==> src/rtl/dma_desc_mem_arb_if.sv <==
// Signal bundle between the descriptor fetch/writeback requesters, the shared
// descriptor-memory slave and the arbiter that sits between them.
interface dma_desc_mem_arb_if;
  // fetch port (burst read)
  logic        fetch_read_i;
  logic [3:0]  fetch_bcount_i;
  logic [31:0] fetch_addr_i;
  logic        fetch_waitrequest_o;
  logic [31:0] fetch_rddata_o;
  logic        fetch_readdatavalid_o;
  // writeback port (burst write)
  logic        wb_write_i;
  logic [3:0]  wb_bcount_i;
  logic [31:0] wb_addr_i;
  logic [31:0] wb_wrdata_i;
  logic        wb_waitrequest_o;
  // shared descriptor-memory port
  logic        avm_read_o;
  logic        avm_write_o;
  logic [31:0] avm_addr_o;
  logic [3:0]  avm_bcount_o;
  logic [31:0] avm_wrdata_o;
  logic        avm_waitrequest_i;
  logic [31:0] avm_rddata_i;
  logic        avm_readdatavalid_i;
  // status
  logic        busy_o;
  logic        spurious_rdv_o;

  // The arbiter itself.
  modport slave (
    input  fetch_read_i, fetch_bcount_i, fetch_addr_i,
    output fetch_waitrequest_o, fetch_rddata_o, fetch_readdatavalid_o,
    input  wb_write_i, wb_bcount_i, wb_addr_i, wb_wrdata_i,
    output wb_waitrequest_o,
    output avm_read_o, avm_write_o, avm_addr_o, avm_bcount_o, avm_wrdata_o,
    input  avm_waitrequest_i, avm_rddata_i, avm_readdatavalid_i,
    output busy_o, spurious_rdv_o
  );

  // The environment: both requesters plus the memory slave.
  modport master (
    output fetch_read_i, fetch_bcount_i, fetch_addr_i,
    input  fetch_waitrequest_o, fetch_rddata_o, fetch_readdatavalid_o,
    output wb_write_i, wb_bcount_i, wb_addr_i, wb_wrdata_i,
    input  wb_waitrequest_o,
    input  avm_read_o, avm_write_o, avm_addr_o, avm_bcount_o, avm_wrdata_o,
    output avm_waitrequest_i, avm_rddata_i, avm_readdatavalid_i,
    input  busy_o, spurious_rdv_o
  );
endinterface

==> src/rtl/dma_desc_mem_arb.sv <==
// Two-port burst arbiter: descriptor fetch (reads) and writeback (writes) share
// one descriptor-memory port; a granted burst owns the port until it completes.
module dma_desc_mem_arb #(
  parameter bit FIXED_PRIO = 1'b0  // 0: round-robin ties, 1: fetch wins ties
) (
  input logic                clk,
  input logic                reset_n,
  dma_desc_mem_arb_if.slave  bus
);

  typedef enum logic [1:0] {
    IDLE     = 2'd0,
    RD_CMD   = 2'd1,
    RD_DATA  = 2'd2,
    WR_BEATS = 2'd3
  } state_t;

  typedef enum logic {
    GRANT_WB    = 1'b0,
    GRANT_FETCH = 1'b1
  } grant_t;

  state_t      state, state_nxt;
  grant_t      last_grant;
  logic [31:0] addr_q;
  logic [3:0]  bcount_q;
  logic [3:0]  beat_cnt;
  logic        spurious_q;

  logic        fetch_wins;
  logic        beat_done;
  logic        last_beat;

  // Fetch takes a tie when priority is fixed or when writeback had the last grant.
  assign fetch_wins = bus.fetch_read_i &&
                      (!bus.wb_write_i || FIXED_PRIO || (last_grant == GRANT_WB));
  assign last_beat  = ((beat_cnt + 4'd1) == bcount_q);

  // NOTE: sequential state uses non-blocking assignments so every register
  // samples pre-edge values; blocking here would create ordering-dependent races.
  always_ff @(posedge clk or negedge reset_n) begin
    if (!reset_n) state <= IDLE;
    else          state <= state_nxt;
  end

  // NOTE: every output and next-state term gets a default before the case so no
  // path leaves a signal unassigned, which would otherwise infer a latch.
  always_comb begin
    state_nxt                 = state;
    beat_done                 = 1'b0;
    bus.avm_read_o            = 1'b0;
    bus.avm_write_o           = 1'b0;
    bus.avm_wrdata_o          = '0;
    bus.fetch_waitrequest_o   = 1'b1;
    bus.wb_waitrequest_o      = 1'b1;
    bus.fetch_readdatavalid_o = 1'b0;

    unique case (state)
      IDLE: begin
        if (fetch_wins)          state_nxt = RD_CMD;
        else if (bus.wb_write_i) state_nxt = WR_BEATS;
      end
      RD_CMD: begin
        bus.avm_read_o          = 1'b1;
        bus.fetch_waitrequest_o = bus.avm_waitrequest_i;
        if (!bus.avm_waitrequest_i) state_nxt = RD_DATA;
      end
      RD_DATA: begin
        bus.fetch_readdatavalid_o = bus.avm_readdatavalid_i;
        beat_done                 = bus.avm_readdatavalid_i;
        if (beat_done && last_beat) state_nxt = IDLE;
      end
      WR_BEATS: begin
        bus.avm_write_o      = bus.wb_write_i;
        bus.avm_wrdata_o     = bus.wb_wrdata_i;
        bus.wb_waitrequest_o = bus.avm_waitrequest_i;
        // A deasserted write simply stalls the burst here.
        beat_done            = bus.wb_write_i && !bus.avm_waitrequest_i;
        if (beat_done && last_beat) state_nxt = IDLE;
      end
      default: state_nxt = IDLE;
    endcase
  end

  // Grant bookkeeping, latched command fields, beat counter and sticky flag.
  always_ff @(posedge clk or negedge reset_n) begin
    if (!reset_n) begin
      last_grant <= GRANT_WB;
      addr_q     <= '0;
      bcount_q   <= '0;
      beat_cnt   <= '0;
      spurious_q <= 1'b0;
    end else begin
      if (state == IDLE) begin
        beat_cnt <= '0;
        if (fetch_wins) begin
          addr_q     <= bus.fetch_addr_i;
          bcount_q   <= (bus.fetch_bcount_i == 4'd0) ? 4'd1 : bus.fetch_bcount_i;
          last_grant <= GRANT_FETCH;
        end else if (bus.wb_write_i) begin
          addr_q     <= bus.wb_addr_i;
          bcount_q   <= (bus.wb_bcount_i == 4'd0) ? 4'd1 : bus.wb_bcount_i;
          last_grant <= GRANT_WB;
        end
      end else if (beat_done) begin
        beat_cnt <= last_beat ? 4'd0 : beat_cnt + 4'd1;
      end

      // Read data nobody asked for is dropped but remembered.
      if (bus.avm_readdatavalid_i && (state != RD_DATA)) spurious_q <= 1'b1;
    end
  end

  assign bus.avm_addr_o     = addr_q;
  assign bus.avm_bcount_o   = bcount_q;
  assign bus.fetch_rddata_o = bus.avm_rddata_i;
  assign bus.busy_o         = (state != IDLE);
  assign bus.spurious_rdv_o = spurious_q;

endmodule
==> src/flat_wrapper.sv <==
// flat-port wrapper written by rule: the top's interface ports become plain ports
module dma_desc_mem_arb_flat 
#(
  parameter bit FIXED_PRIO = 1'b0                                            
)
  (clk, reset_n, bus_fetch_read_i, bus_fetch_bcount_i, bus_fetch_addr_i, bus_fetch_waitrequest_o, bus_fetch_rddata_o, bus_fetch_readdatavalid_o, bus_wb_write_i, bus_wb_bcount_i, bus_wb_addr_i, bus_wb_wrdata_i, bus_wb_waitrequest_o, bus_avm_read_o, bus_avm_write_o, bus_avm_addr_o, bus_avm_bcount_o, bus_avm_wrdata_o, bus_avm_waitrequest_i, bus_avm_rddata_i, bus_avm_readdatavalid_i, bus_busy_o, bus_spurious_rdv_o);
  dma_desc_mem_arb_if bus_i ();
  input logic clk;
  input logic reset_n;
  input wire logic [$bits(bus_i.fetch_read_i)-1:0] bus_fetch_read_i;
  input wire logic [$bits(bus_i.fetch_bcount_i)-1:0] bus_fetch_bcount_i;
  input wire logic [$bits(bus_i.fetch_addr_i)-1:0] bus_fetch_addr_i;
  output wire logic [$bits(bus_i.fetch_waitrequest_o)-1:0] bus_fetch_waitrequest_o;
  output wire logic [$bits(bus_i.fetch_rddata_o)-1:0] bus_fetch_rddata_o;
  output wire logic [$bits(bus_i.fetch_readdatavalid_o)-1:0] bus_fetch_readdatavalid_o;
  input wire logic [$bits(bus_i.wb_write_i)-1:0] bus_wb_write_i;
  input wire logic [$bits(bus_i.wb_bcount_i)-1:0] bus_wb_bcount_i;
  input wire logic [$bits(bus_i.wb_addr_i)-1:0] bus_wb_addr_i;
  input wire logic [$bits(bus_i.wb_wrdata_i)-1:0] bus_wb_wrdata_i;
  output wire logic [$bits(bus_i.wb_waitrequest_o)-1:0] bus_wb_waitrequest_o;
  output wire logic [$bits(bus_i.avm_read_o)-1:0] bus_avm_read_o;
  output wire logic [$bits(bus_i.avm_write_o)-1:0] bus_avm_write_o;
  output wire logic [$bits(bus_i.avm_addr_o)-1:0] bus_avm_addr_o;
  output wire logic [$bits(bus_i.avm_bcount_o)-1:0] bus_avm_bcount_o;
  output wire logic [$bits(bus_i.avm_wrdata_o)-1:0] bus_avm_wrdata_o;
  input wire logic [$bits(bus_i.avm_waitrequest_i)-1:0] bus_avm_waitrequest_i;
  input wire logic [$bits(bus_i.avm_rddata_i)-1:0] bus_avm_rddata_i;
  input wire logic [$bits(bus_i.avm_readdatavalid_i)-1:0] bus_avm_readdatavalid_i;
  output wire logic [$bits(bus_i.busy_o)-1:0] bus_busy_o;
  output wire logic [$bits(bus_i.spurious_rdv_o)-1:0] bus_spurious_rdv_o;
  assign bus_i.fetch_read_i = bus_fetch_read_i;
  assign bus_i.fetch_bcount_i = bus_fetch_bcount_i;
  assign bus_i.fetch_addr_i = bus_fetch_addr_i;
  assign bus_fetch_waitrequest_o = bus_i.fetch_waitrequest_o;
  assign bus_fetch_rddata_o = bus_i.fetch_rddata_o;
  assign bus_fetch_readdatavalid_o = bus_i.fetch_readdatavalid_o;
  assign bus_i.wb_write_i = bus_wb_write_i;
  assign bus_i.wb_bcount_i = bus_wb_bcount_i;
  assign bus_i.wb_addr_i = bus_wb_addr_i;
  assign bus_i.wb_wrdata_i = bus_wb_wrdata_i;
  assign bus_wb_waitrequest_o = bus_i.wb_waitrequest_o;
  assign bus_avm_read_o = bus_i.avm_read_o;
  assign bus_avm_write_o = bus_i.avm_write_o;
  assign bus_avm_addr_o = bus_i.avm_addr_o;
  assign bus_avm_bcount_o = bus_i.avm_bcount_o;
  assign bus_avm_wrdata_o = bus_i.avm_wrdata_o;
  assign bus_i.avm_waitrequest_i = bus_avm_waitrequest_i;
  assign bus_i.avm_rddata_i = bus_avm_rddata_i;
  assign bus_i.avm_readdatavalid_i = bus_avm_readdatavalid_i;
  assign bus_busy_o = bus_i.busy_o;
  assign bus_spurious_rdv_o = bus_i.spurious_rdv_o;
  dma_desc_mem_arb #(.FIXED_PRIO(FIXED_PRIO)) u_core (.clk(clk), .reset_n(reset_n), .bus(bus_i));
endmodule
==> config.mk <==
export PLATFORM = asap7
export DESIGN_NAME = dma_desc_mem_arb_flat
export DESIGN_NICKNAME = d
export VERILOG_FILES = /design/src/rtl/dma_desc_mem_arb_if.sv /design/src/rtl/dma_desc_mem_arb.sv /design/src/flat_wrapper.sv
export SDC_FILE = /design/constraint.sdc
export NUM_CORES = 1
export LEC_CHECK = 0
export CAP_MARGIN = 20
export CORE_MARGIN = 1.2
export CORE_UTILIZATION = 51
export CORNER = WC
export CTS_CLUSTER_DIAMETER = 10
export DETAILED_ROUTE_END_ITERATION = 7
export DONT_BUFFER_PORTS = 1
export HOLD_SLACK_MARGIN = 5.0
export PLACE_DENSITY_LB_ADDON = 0.15
export SLEW_MARGIN = 20
export SYNTH_ARGS = -nofsm -noshare
export SYNTH_HDL_FRONTEND = slang
export SYNTH_SLANG_ARGS = --single-unit
==> constraint.sdc <==
# times in ps, capacitances in fF
create_clock -name clk -period 352 [get_ports clk]
set_input_delay 35.2 -clock clk [delete_from_list [all_inputs] [get_ports clk]]
set_output_delay 35.2 -clock clk [all_outputs]
set_load 0.5 [all_outputs]
==> asap7_excerpts/config.mk <==
# Some lines of asap7/config.mk
# A value set with ?= is a default, which the design's own settings replace.
export DONT_USE_CELLS          = *x1p*_ASAP7* *xp*_ASAP7*
export DONT_USE_CELLS          += SDF* ICG*
export IO_PLACER_H             ?= M4
export IO_PLACER_V             ?= M5
export PLACE_DENSITY ?= 0.60
export MIN_ROUTING_LAYER       ?= M2
export MIN_CLK_ROUTING_LAYER   ?= M4
export MAX_ROUTING_LAYER       ?= M7
==> asap7_excerpts/tech.lef <==
# Some lines of asap7/lef/asap7_tech_1x_201209.lef
LAYER M1
  TYPE ROUTING ;
  DIRECTION VERTICAL ;
  PITCH 0.036 ;
  WIDTH 0.018 ;
END M1
LAYER M2
  TYPE ROUTING ;
  DIRECTION HORIZONTAL ;
  WIDTH 0.018 ;
  PITCH 0.045 0.036 ;
END M2
LAYER M3
  TYPE ROUTING ;
  DIRECTION VERTICAL ;
  PITCH 0.036 ;
  WIDTH 0.018 ;
END M3
LAYER M4
  TYPE ROUTING ;
  DIRECTION HORIZONTAL ;
  PITCH 0.048 ;
  WIDTH 0.024 ;
END M4
LAYER M5
  TYPE ROUTING ;
  DIRECTION VERTICAL ;
  PITCH 0.048 ;
  WIDTH 0.024 ;
END M5
LAYER M6
  TYPE ROUTING ;
  DIRECTION HORIZONTAL ;
  PITCH 0.064 ;
  WIDTH 0.032 ;
END M6
LAYER M7
  TYPE ROUTING ;
  DIRECTION VERTICAL ;
  PITCH 0.064 ;
  WIDTH 0.032 ;
  TYPE ROUTING ;
  DIRECTION VERTICAL ;
END M7
# Some lines of asap7/lef/asap7sc7p5t_28_R_1x_220121a.lef
SITE asap7sc7p5t
  CLASS CORE ;
  SIZE 0.054 BY 0.270 ;
END asap7sc7p5t
==> asap7_excerpts/setRC.tcl <==
# Some lines of asap7/setRC.tcl
# Resistance in kohm and capacitance in fF, per um of wire. Final timing uses extracted values instead.
set_layer_rc -layer M2 -resistance 4.62311E-02 -capacitance 1.84542E-01
set_layer_rc -layer M3 -resistance 3.63251E-02 -capacitance 1.53955E-01
set_layer_rc -layer M4 -resistance 2.03083E-02 -capacitance 1.89434E-01
set_layer_rc -layer M5 -resistance 1.93005E-02 -capacitance 1.71593E-01
set_layer_rc -layer M6 -resistance 1.18619E-02 -capacitance 1.76146E-01
set_layer_rc -layer M7 -resistance 1.25311E-02 -capacitance 1.47030E-01
set_wire_rc -signal -resistance 3.23151E-02 -capacitance 1.73323E-01
set_wire_rc -clock -resistance 5.13971E-02 -capacitance 1.44549E-01
==> asap7_excerpts/cells.lib <==
/* An excerpt, not the whole library; the values are those that the flow read. Cells: for some kinds
   of gate, the type with the most instances after synthesis of run 1. It also covers part of the
   worst setup path after synthesis of run 1. Delay tables are given for some arcs of that path.
   Where several tables fit an arc's edges, the slowest sets its delay; tables that set no delay on
   this path are left out. The other tables are samples, cut to their first index points. All files
   have the units and conditions of the first. Other cells, attributes and tables are omitted. */
/* asap7/lib/NLDM/asap7sc7p5t_INVBUF_RVT_SS_nldm_220122.lib.gz */
library (asap7sc7p5t_INVBUF_RVT_SS_nldm_211120) {
  delay_model : table_lookup;
  capacitive_load_unit (1,ff);
  leakage_power_unit : "1pW";
  time_unit : "1ps";
  voltage_unit : "1V";
  nom_temperature : 100;
  nom_voltage : 0.63;
  operating_conditions (PVT_0P63V_100C) {
    process : 1;
    temperature : 100;
    voltage : 0.63;
  }
  cell (BUFx2_ASAP7_75t_R) {
    area : 0.0729;
    leakage_power () {
      value : 1885.9;
    }
    pin (Y) {
      direction : output;
      function : "A";
    }
    pin (A) {
      direction : input;
      capacitance : 0.5065;
    }
  }
  cell (INVx1_ASAP7_75t_R) {
    area : 0.04374;
    leakage_power () {
      value : 707.158;
    }
    pin (Y) {
      direction : output;
      function : "!A";
    }
    pin (A) {
      direction : input;
      capacitance : 0.578766;
    }
  }
}
/* asap7/lib/NLDM/asap7sc7p5t_OA_RVT_SS_nldm_211120.lib.gz */
library (asap7sc7p5t_OA_RVT_SS_nldm_211120) {
  lu_table_template (delay_template_7x7_x1) {
    variable_1 : input_net_transition;
    variable_2 : total_output_net_capacitance;
  }
  power_lut_template (power_template_7x7_x1) {
    variable_1 : input_transition_time;
    variable_2 : total_output_net_capacitance;
  }
  cell (OA211x2_ASAP7_75t_R) {
    area : 0.11664;
    leakage_power () {
      value : 2244.72;
    }
    pin (Y) {
      direction : output;
      function : "(A1 * B * C) + (A2 * B * C)";
      internal_power () {
        related_pin : "C";
        when : "(!A1 * A2 * B)";
        rise_power (power_template_7x7_x1) {
          index_1 ("5, 10, 20");
          index_2 ("1.44, 2.88");
          values ( \
            "0.144204, 0.147983", \
            "0.143526, 0.147316", \
            "0.142332, 0.146423" \
          );
        }
      }
    }
    pin (A1) {
      direction : input;
      capacitance : 0.452518;
    }
    pin (A2) {
      direction : input;
      capacitance : 0.481403;
    }
    pin (B) {
      direction : input;
      capacitance : 0.364942;
    }
    pin (C) {
      direction : input;
      capacitance : 0.375156;
    }
  }
  cell (OAI22x1_ASAP7_75t_R) {
    area : 0.1458;
    pin (Y) {
      direction : output;
      function : "(!A1 * !A2) + (!B1 * !B2)";
      timing () {
        related_pin : "B2";
        timing_sense : negative_unate;
        timing_type : combinational;
        when : "(A1 * A2 * !B1)";
        cell_rise (delay_template_7x7_x1) {
          index_1 ("5, 10, 20, 40, 80, 160, 320");
          index_2 ("0.72, 1.44, 2.88, 5.76, 11.52, 23.04, 46.08");
          values ( \
            "17.6772, 22.3749, 31.5162, 49.8177, 86.336, 159.267, 305.025", \
            "18.9897, 23.6786, 32.9529, 51.2652, 87.7583, 160.708, 306.467", \
            "21.9911, 26.6105, 35.9896, 54.3224, 90.6809, 163.766, 309.42", \
            "27.8868, 33.1101, 42.398, 60.7225, 97.0654, 169.92, 315.593", \
            "35.8354, 42.7211, 54.273, 73.6625, 110.118, 182.87, 327.724", \
            "46.125, 55.226, 70.5963, 96.1358, 136.715, 209.265, 354.239", \
            "60.4224, 72.1848, 92.2308, 125.768, 178.752, 261.712, 406.584" \
          );
        }
      }
    }
    pin (A1) {
      direction : input;
      capacitance : 0.986373;
    }
    pin (A2) {
      direction : input;
      capacitance : 1.12479;
    }
    pin (B1) {
      direction : input;
      capacitance : 0.900174;
    }
    pin (B2) {
      direction : input;
      capacitance : 1.03847;
    }
  }
}
/* asap7/lib/NLDM/asap7sc7p5t_SEQ_RVT_SS_nldm_220123.lib */
library (asap7sc7p5t_SEQ_RVT_SS_nldm_220123) {
  power_lut_template (passive_power_template_7x1) {
    variable_1 : input_transition_time;
  }
  cell (DFFASRHQNx1_ASAP7_75t_R) {
    area : 0.37908;
    leakage_power () {
      value : 4004.39;
    }
    pin (QN) {
      direction : output;
      function : "IQN";
    }
    pin (CLK) {
      direction : input;
      capacitance : 0.433982;
      internal_power () {
        when : "(!D * !RESETN * !SETN * !QN)";
        rise_power (passive_power_template_7x1) {
          index_1 ("5, 10, 20");
          values ( \
            "0.212268, 0.210696, 0.208206" \
          );
        }
      }
    }
    pin (D) {
      direction : input;
      capacitance : 0.527811;
    }
    pin (RESETN) {
      direction : input;
      capacitance : 0.704025;
    }
    pin (SETN) {
      direction : input;
      capacitance : 1.02641;
    }
    ff (IQN,IQNN) {
      clear : "!SETN";
      clocked_on : "CLK";
      next_state : "!D";
      preset : "!RESETN";
    }
  }
}
/* asap7/lib/NLDM/asap7sc7p5t_SIMPLE_RVT_SS_nldm_211120.lib.gz */
library (asap7sc7p5t_SIMPLE_RVT_SS_nldm_211120) {
  lu_table_template (delay_template_7x7_x1) {
    variable_1 : input_net_transition;
    variable_2 : total_output_net_capacitance;
  }
  cell (NAND2x1_ASAP7_75t_R) {
    area : 0.08748;
    leakage_power () {
      value : 1019.9;
    }
    pin (Y) {
      direction : output;
      function : "(!A) + (!B)";
    }
    pin (A) {
      direction : input;
      capacitance : 0.924899;
    }
    pin (B) {
      direction : input;
      capacitance : 0.924444;
    }
  }
  cell (OR3x2_ASAP7_75t_R) {
    area : 0.10206;
    pin (Y) {
      direction : output;
      function : "(A) + (B) + (C)";
      timing () {
        related_pin : "B";
        timing_sense : positive_unate;
        timing_type : combinational;
        cell_fall (delay_template_7x7_x1) {
          index_1 ("5, 10, 20, 40, 80, 160, 320");
          index_2 ("1.44, 2.88, 5.76, 11.52, 23.04, 46.08, 92.16");
          values ( \
            "53.0482, 59.4776, 69.5902, 86.3075, 115.956, 172.441, 284.269", \
            "54.2085, 60.6443, 70.8059, 87.5164, 117.149, 173.641, 285.449", \
            "56.3525, 62.7735, 72.9268, 89.6655, 119.319, 175.796, 287.619", \
            "60.5827, 67.0084, 77.1663, 93.875, 123.548, 180.038, 291.874", \
            "69.3493, 75.8327, 86.0612, 102.807, 132.52, 188.962, 300.766", \
            "82.1987, 88.9411, 99.6555, 116.986, 147.181, 203.794, 315.565", \
            "101.78, 109.084, 120.343, 138.316, 168.9, 226.076, 338.085" \
          );
        }
      }
    }
    pin (A) {
      direction : input;
      capacitance : 0.54974;
    }
    pin (B) {
      direction : input;
      capacitance : 0.50876;
    }
    pin (C) {
      direction : input;
      capacitance : 0.538296;
    }
  }
  cell (XNOR2x1_ASAP7_75t_R) {
    area : 0.17496;
    pin (Y) {
      direction : output;
      function : "(A * B) + (!A * !B)";
      timing () {
        related_pin : "A";
        timing_sense : positive_unate;
        timing_type : combinational;
        when : "B";
        cell_fall (delay_template_7x7_x1) {
          index_1 ("5, 10, 20, 40, 80, 160, 320");
          index_2 ("0.72, 1.44, 2.88, 5.76, 11.52, 23.04, 46.08");
          values ( \
            "26, 29.4266, 35.7147, 48.0795, 72.9211, 122.848, 222.957", \
            "27.7588, 31.1282, 37.442, 49.8942, 74.6614, 124.635, 224.76", \
            "31.0447, 34.4764, 41.0047, 53.4126, 78.3556, 128.244, 228.326", \
            "37.152, 40.7134, 47.2658, 59.8573, 84.7824, 134.795, 234.855", \
            "46.0979, 49.8891, 56.6189, 69.3081, 94.1649, 144.077, 244.118", \
            "57.8169, 61.8262, 68.9201, 81.8572, 106.785, 156.703, 256.669", \
            "72.2468, 76.6468, 84.2757, 97.5407, 122.495, 172.234, 272.153" \
          );
        }
      }
    }
    pin (A) {
      direction : input;
      capacitance : 1.3931;
    }
    pin (B) {
      direction : input;
      capacitance : 1.40192;
    }
  }
}
## Yosys cells after proc, flatten, opt, wreduce, memory -nomap -nowiden

Index checks and enable logic that the tools add are counted.

- Bits in registers: 44
- Bits of input ports: 142
- Output and inout port bits: 107
- Logic and storage cells: 57

- $add $sub $neg: 1
- Eq/ne operators: 9
- Mux-type cells: 24
- Bitwise logic cells: 1
- Reductions and logical operators: 16

Operator list:

| operator | count |
|---|---|
| $mux 32 | 3 |
| $mux 4 | 7 |
| $mux 2 | 5 |
| $logic_not 4->1 | 2 |
| $pmux 2 s4 | 1 |
| $mux 1 | 7 |
| $reduce_bool 2->1 | 3 |
| $logic_and 1x1->1 | 5 |
| $add 4x1->4 const B | 1 |
| $eq 2x2->1 const B | 2 |
| $eq 4x4->1 | 1 |
| $ne 2x1->1 const B | 2 |
| $ne 2x2->1 const B | 2 |
| $reduce_and 4->1 | 1 |
| $ne 3x2->1 const B | 1 |
| $eq 2x1->1 const B | 1 |
| $logic_not 1->1 | 2 |
| $logic_not 2->1 | 1 |
| $pmux 1 s2 | 1 |
| $reduce_and 2->1 | 1 |
| $logic_or 1x1->1 | 1 |
| $not 1->1 | 1 |

## Logic depth before layout (Yosys ltp)

Gate-level depths: netlist of run 1.

- Depth in word-level cells: 5
- Gate-level depth with buffers: 7
- Gate-level depth less buffers: 5

## Worst setup path before layout of run 1

OpenSTA, ideal clock, no wires.

- Path kind: register to register
- Start point: register u_core.beat_cnt[0]
- End point: register u_core.beat_cnt[3]
- Setup time: 39.4 ps
- Data arrival time: 365.8 ps
- Required time: 312.6 ps
- Slack: -53.3 ps
- Cell stages (with the launch flop): 6
- Buffers on the path: 0
- Period minus slack after synthesis: 405.3 ps
- Cells stage by stage: DFFASRHQNx1 -> OR3x1 -> XNOR2x1 -> OA31x2 -> OR3x2 -> OAI22x1

- Cells in the longest elaborated chain, start to end: 5

Ends and longest elaborated chain:

| what | line | RTL |
|---|---|---|
| from (decl) | dma_desc_mem_arb.sv:27 | `logic [3:0] beat_cnt;` |
| from (signal assigned) | dma_desc_mem_arb.sv:106 | `beat_cnt <= last_beat ? 4'd0 : beat_cnt + 4'd1;` |
| $add 4x1->4 * | dma_desc_mem_arb.sv:37, dma_desc_mem_arb.sv:106 |  |
| $eq 4x4->1 | dma_desc_mem_arb.sv:37 | `assign last_beat = ((beat_cnt + 4'd1) == bcount_q);` |
| $mux 4 * | dma_desc_mem_arb.sv:106 |  |
| $mux 4 * | dma_desc_mem_arb.sv:105 | `end else if (beat_done) begin` |
| $mux 4 * | dma_desc_mem_arb.sv:94 | `if (state == IDLE) begin` |

Mark *: on every way between the ends. The rest lies on a longest branch, timed or not. The select of a mux whose other input is x is not followed.
A chain may end at the register's enable or synchronous reset.

## Final worst setup path of run 1

- Start point: register u_core.beat_cnt[2]
- End point: register u_core.beat_cnt[2]

Same word-level chain as after synthesis.

## Cells and area after synthesis of run 1, for the excerpt's cell types

Cells by type:

| cell type | count | area of all instances (µm²) |
|---|---|---|
| INVx1 | 81 | 3.543 |
| BUFx2 | 46 | 3.353 |
| DFFASRHQNx1 | 44 | 16.680 |
| NAND2x1 | 42 | 3.674 |
| OA211x2 | 37 | 4.316 |
| OAI22x1 | 4 | 0.583 |
| XNOR2x1 | 1 | 0.175 |
| OR3x2 | 1 | 0.102 |
| types not in the excerpt (19) | 112 | 11.693 |
| all cells | 368 | 44.119 |

## Cell delays on the worst setup path before layout of run 1

OpenSTA, ideal clock, no wires.

- Path kind: register to register
- Clock arrival at the launching flip-flop: 0.0 ps

Arcs:

| cell type | arc | edge in and out | input transition (ps) | fanout | load (fF) | cell delay (ps) | arrival at the output (ps) |
|---|---|---|---|---|---|---|---|
| DFFASRHQNx1 | CLK to QN | rise to fall | 0.0 | 6 | 4.49 | 113.5 | 113.5 |
| OR3x1 | A to Y | fall to fall | 75.2 | 3 | 2.80 | 71.7 | 185.2 |
| XNOR2x1 | A to Y | fall to fall | 40.4 | 1 | 0.46 | 36.0 | 221.2 |
| OA31x2 | B1 to Y | fall to fall | 17.1 | 5 | 2.96 | 51.1 | 272.3 |
| OR3x2 | B to Y | fall to fall | 28.1 | 4 | 3.93 | 68.2 | 340.5 |
| OAI22x1 | B2 to Y | fall to rise | 36.0 | 1 | 0.53 | 25.4 | 365.8 |

- Data arrival time: 365.8 ps
- Required time: 312.6 ps
- Slack: -53.3 ps

==> results.toml, run 1 <==
[detailed_routing]
drt_iter0_markers = 70
viasPerCell = 6.41
route.m4.wl_um = 193
wl_um = 1370
m2_length_um = 390
wl_m3_um = 654
drt_first_pass_iters = 4
drc = 0
vias = 4080
antenna_left = 0
wire_per_inst_um = 2.14

[timing]
hold_violations = 0
min_period_ps = 392
drv_slew = 0
final.period_utilization_pct = 111
rsz0062_at_grt = "yes"
finalWorstSetupSlack_ps = -40.4
fmax_ghz = 2.55
relSlewSlack_pct = 60.0
finClkSkew_ps = 9.04
worst_pin_slew_ps = 128
setup_viol_count_final = 78

[logic_synthesis]
seq_area_frac_synth_pct = 37.8
ys.flop_type = "DFFASRHQNx1"
synth_common_cells = "81 x INVx1, 46 x BUFx2, 44 x DFFASRHQNx1, 42 x NAND2x1, 37 x OA211x2"
synth_area_leader_cell = "DFFASRHQNx1"
async_reset_ff_share_pct = 100
synth_area_leaders = "DFFASRHQNx1 38%, OA211x2 9.8%, AOI21x1 9.5%"
yosys.area.top_type_share_pct = 37.8
netlist_instances = 368
yosysUniqueCellTypes = 27
avgSynthCellArea_um2 = 0.120
synth_area_um2 = 44.1
yosysWarnings = 1
ys_ff_latch = 44
yosysMostFrequentCell = "INVx1"

[pwr]
cellPowerDensity_mw_per_mm2 = 10100
leakage_nw = 768
peakVddDrop_v = 0.00552

[floorplan]
core-area_um2 = 82.3
num_io_pins = 249
start_util_pct = 53.6
die_w_um = 11.7
dieArea_um2 = 137
placementRows = 33
die_h_um = 11.7

[finish]
final_util_pct = 76.8
layout-drive-gt1-share_pct = 52.5
antenna_cells = 0
syn2layout_area_growth_pct = 43.1
nets = 712
final_cells = 637

[clocking]
cts.clk_slew.worst_paths_ps = 65
cts.sinks = 44
cts_tree = "built"
cts_buffers = 5
clock_path_buffers = 2
clock_tree.root_cell = "BUFx2"
worst_skew_pair.late_latency_ps = 83
h-tree-depth = 2

[critical_path]
crit_required_ps = 414
endpoint_kind = "flip-flop"
arrival_ps = 454
path_max_fanout = 4
worstSetupPathType = "flip-flop to flip-flop"
crit_path_start_kind = "flip-flop"

[min_path]
hold_path.class = "input port to asynchronous set/reset pin"

[grt]
grt_use_total_pct = 10.4
grt_pass1_wl_um = 1830
grt_max_degree = 45
grt_pass1_vias = 3699
overflow = 0

[run]
maxCapViolCount = 0

[run_status]
status = "complete, but fails checks"
violations = "setup timing"

[placement]
dp.cells = 454
port_buffers = 0
globalplace.congestion = 0.587
dp_hpwl_um = 817
-- worst paths after layout --
check                                           from                         to  slack, ps  cells past startpoint
max reg2reg                       u_core.beat_cnt[2]         u_core.beat_cnt[2]        -40                      5
max in group asynchronous                    reset_n   u_core.bus.avm_addr_o[2]        292                      4
min                                          reset_n  u_core.bus.spurious_rdv_o          2                      4
max                               u_core.beat_cnt[2]         u_core.beat_cnt[2]        -40                      5
min reg2reg                u_core.bus.avm_addr_o[22]  u_core.bus.avm_addr_o[22]         81                      1
min in group clk                    bus_fetch_read_i  u_core.bus.avm_addr_o[31]          9                      3
-- kinds of logic (layout without fill, tap and decap cells) --
group                     Yosys count  after routing  share of synthesized area, %
DFF                                44             44                          37.8
AOI/OAI and AO/OA                  89             89                          23.9
buffers and inverters             132            292                          16.8
other                               1             44                        0.0991
and+or+nand+nor                    96             96                          19.3
xor gates and xnor gates            6              6                          2.21
-- report_power, final --
part           switching (mW)  internal [mW]  leakage (nW)
clock                  0.0389         0.0231          11.4
combinational           0.149          0.194           630
sequential             0.0385          0.193           127
-- critical path: stages, from the launching register on --
cell,delay (ps)
DFFASRHQNx1,127
OR3x1,65
XNOR2x1,35
OA31x2,49
OR3x2,68
OAI22x1,26
-- sequential cells by signal, summed over array words and instances, names as in the netlist --
signal / flops
u_core.bus.spurious_rdv_o: 1
u_core.bus.avm_addr_o: 32
u_core.bus.avm_bcount_o: 4
u_core.state: 2
u_core.beat_cnt: 4
u_core.last_grant: 1
-- repair_timing --
action | CTS | global route
pin swaps | 42 | 24
cloned | 5 | 3
endpoints found under the setup margin | 56 | 80
hold buffers | 101 | 55
setup buffers | 9 | 2
hold endpoints to repair | 88 | 35
-- routing by layer --
layer	track usage, %	vias to the layer above	part of all wire [%]
M5	5.82	16	9.2
M4	5.21	142	14
M7	0	-	0
M1	-	1481	-
M2	20.1	2079	29
M3	20.0	362	48
M6	0.277	0	0.15
-- final cells by class --
| type | instances | area, µm² |
|---|---|---|
| multi-input cells | 191 | 21.6 |
| fillers | 362 | 19.1 |
| flip-flops and latches | 44 | 16.7 |
| repair buffers | 203 | 16.6 |
| inverters | 81 | 3.67 |
| well taps | 66 | 1.92 |
| tie cells | 44 | 1.92 |
| clock buffers | 6 | 0.569 |
| clock inverters | 2 | 0.160 |
-- through the flow --
step                      setup slack, ps  cell area [µm²]  power, mW  hold WS (ps)  TNS (ps)
after global routing                -47.2             63.1      0.663          3.75     -2655
after global placement              -28.6             46.7      0.474          8.14      -146
after CTS                           -37.6             57.4      0.595         -27.0     -1328
after detailed placement            -32.8             46.7      0.478          8.34      -169
after floorplan                     -49.5             46.1      0.434          6.95      -200
final                               -40.4             63.1      0.637          2.49     -1669
-- cell usage in the layout, fill, tap and decap left out, drive strengths merged --
master and instances:
BUF 209, INV 83, DFFASRHQN 44, TIEHI 44
NAND2 42, OA211 37, AOI21 36, AND2 36
OR3 7, AND3 4, OAI22 4, XNOR2 4
OAI21 3, OA21 3, AO21 3, NOR2 3
AND4 2, XOR2 2, AND5 1, OA31 1
AO221 1, OA22 1, OR2 1
(Power assumes the default switching activity.)
==> inputs of run 2 (changes only) <==
CAP_MARGIN = 10   (was 20)
TNS_END_PERCENT = 10   (was unset)
==> results.toml, run 2 (synthesized netlist as in run 1, its figures left out) <==
[min_path]
hold_path.class = "input port to asynchronous set/reset pin"

[clocking]
cts_tree = "built"
clock_tree.root_cell = "BUFx2"
worst_skew_pair.late_latency_ps = 83
cts.clk_slew.worst_paths_ps = 62
clock_path_buffers = 2
cts.sinks = 44
h-tree-depth = 2
cts_buffers = 5

[timing]
fmax_ghz = 2.58
finalWorstSetupSlack_ps = -36.1
worst_pin_slew_ps = 120
min_period_ps = 388
setup_viol_count_final = 42
final.period_utilization_pct = 110
setup-tns-final_ps = -782
rsz0062_at_grt = "yes"
finClkSkew_ps = 8.79
hold_violations = 0
drv_slew = 0
relSlewSlack_pct = 62.4

[floorplan]
die_w_um = 11.7
start_util_pct = 53.6
num_io_pins = 249
die_h_um = 11.7
placementRows = 33
dieArea_um2 = 137
core-area_um2 = 82.3

[grt]
grt_max_degree = 45
grt_pass1_wl_um = 1740
grt_pass1_vias = 3602
overflow = 0
grt_use_total_pct = 9.84

[placement]
dp_hpwl_um = 816
dp.cells = 455
globalplace.congestion = 0.558
port_buffers = 0
post-place-ws_ps = -33.7
dpl_cell_area_um2 = 46.6

[pwr]
p_total_mw = 0.600
peakVddDrop_v = 0.00384
cellPowerDensity_mw_per_mm2 = 9930
leakage_nw = 672

[critical_path]
worstSetupPathType = "flip-flop to flip-flop"
path_max_fanout = 4
crit_path_start_kind = "flip-flop"
endpoint_kind = "flip-flop"
arrival_ps = 447
crit_required_ps = 411

[detailed_routing]
antenna_left = 0
vias = 3968
drt_first_pass_iters = 4
wire_per_inst_um = 2.01
viasPerCell = 6.33
drc = 0
drt_iter0_markers = 53
wl_um = 1260

[finish]
nets = 702
layout-drive-gt1-share_pct = 51.9
layout_common_cells = "179 x BUFx2, 79 x INVx1, 44 x DFFASRHQNx1, 44 x TIEHIx1, 42 x NAND2x1"
fill_cells = 379
final_cells = 627
syn2layout_area_growth_pct = 37.0
final_common_cell = "BUFx2"
largest_reg_flops = 32
final_cell_area_um2 = 60.4
antenna_cells = 0

[run_status]
violations = "setup timing"
status = "complete, but fails checks"

[run]
maxCapViolCount = 0
run 2: worst paths after layout:
check                                          start  slack (ps)  cells after the start                   endpoint
hold / removal                               reset_n           9                      4  u_core.bus.avm_addr_o[13]
max in group asynchronous                    reset_n         290                      4  u_core.bus.avm_addr_o[12]
setup reg to reg                  u_core.beat_cnt[2]         -36                      5         u_core.beat_cnt[2]
min in group clk               bus_avm_waitrequest_i          13                      3            u_core.state[0]
hold reg to reg            u_core.bus.avm_addr_o[18]          81                      1  u_core.bus.avm_addr_o[18]
setup / recovery                  u_core.beat_cnt[2]         -36                      5         u_core.beat_cnt[2]
run 2: worst max-delay path: stages (launching register included):
cell and delay, ps:
DFFASRHQNx1 125, OR3x1 63, XNOR2x1 35, OA31x2 48
OR3x2 68, OAI22x1 26
run 2: where the power goes:
part | switching (mW) | total (mW) | leakage (nW) | internal (mW)
clock | 0.0369 | 0.0591 | 10.4 | 0.0222
sequential | 0.0393 | 0.232 | 127 | 0.193
combinational | 0.139 | 0.309 | 535 | 0.169
total | 0.216 | 0.600 | 672 | 0.384
run 2: layout make-up:
class | count | area, µm² | share of cell area (%)
Tie cell | 44 | 1.92 | 3.18
Tap cell | 66 | 1.92 | 3.18
Inverter | 81 | 3.57 | 5.91
Clock buffer | 7 | 0.612 | 1.01
Timing Repair Buffer | 193 | 15.1 | 25.0
Multi-Input combinational cell | 191 | 20.5 | 34.0
Sequential cell | 44 | 16.7 | 27.6
Clock inverter | 1 | 0.0875 | 0.145
run 2: repair_timing:
item | 4_1_cts | 5_1_grt
hold buffers | 101 | 53
setup buffers | 4 | 3
pin swaps | 6 | 12
endpoints found under the hold margin | 88 | 35
endpoints found under the setup margin | 40 | 73
cloned | 3 | 0
run 2: metrics by stage:
stage | hold WS [ps] | utilization [%]
finish | 9.33 | 73.5
floorplan | 6.95 | -
CTS | -24.8 | 67.8
detailed placement | 8.66 | 56.6
global route | 7.28 | 73.5
global placement | 8.24 | 56.6
run 2: metal layers:
metal	vias to the layer above	wire length [µm]	global-route usage [%]
M7	-	0	0
M6	4	6	0.601
M5	16	126	5.70
M4	156	175	5.27
M3	377	605	18.7
M2	1955	345	18.7
M1	1460	-	-
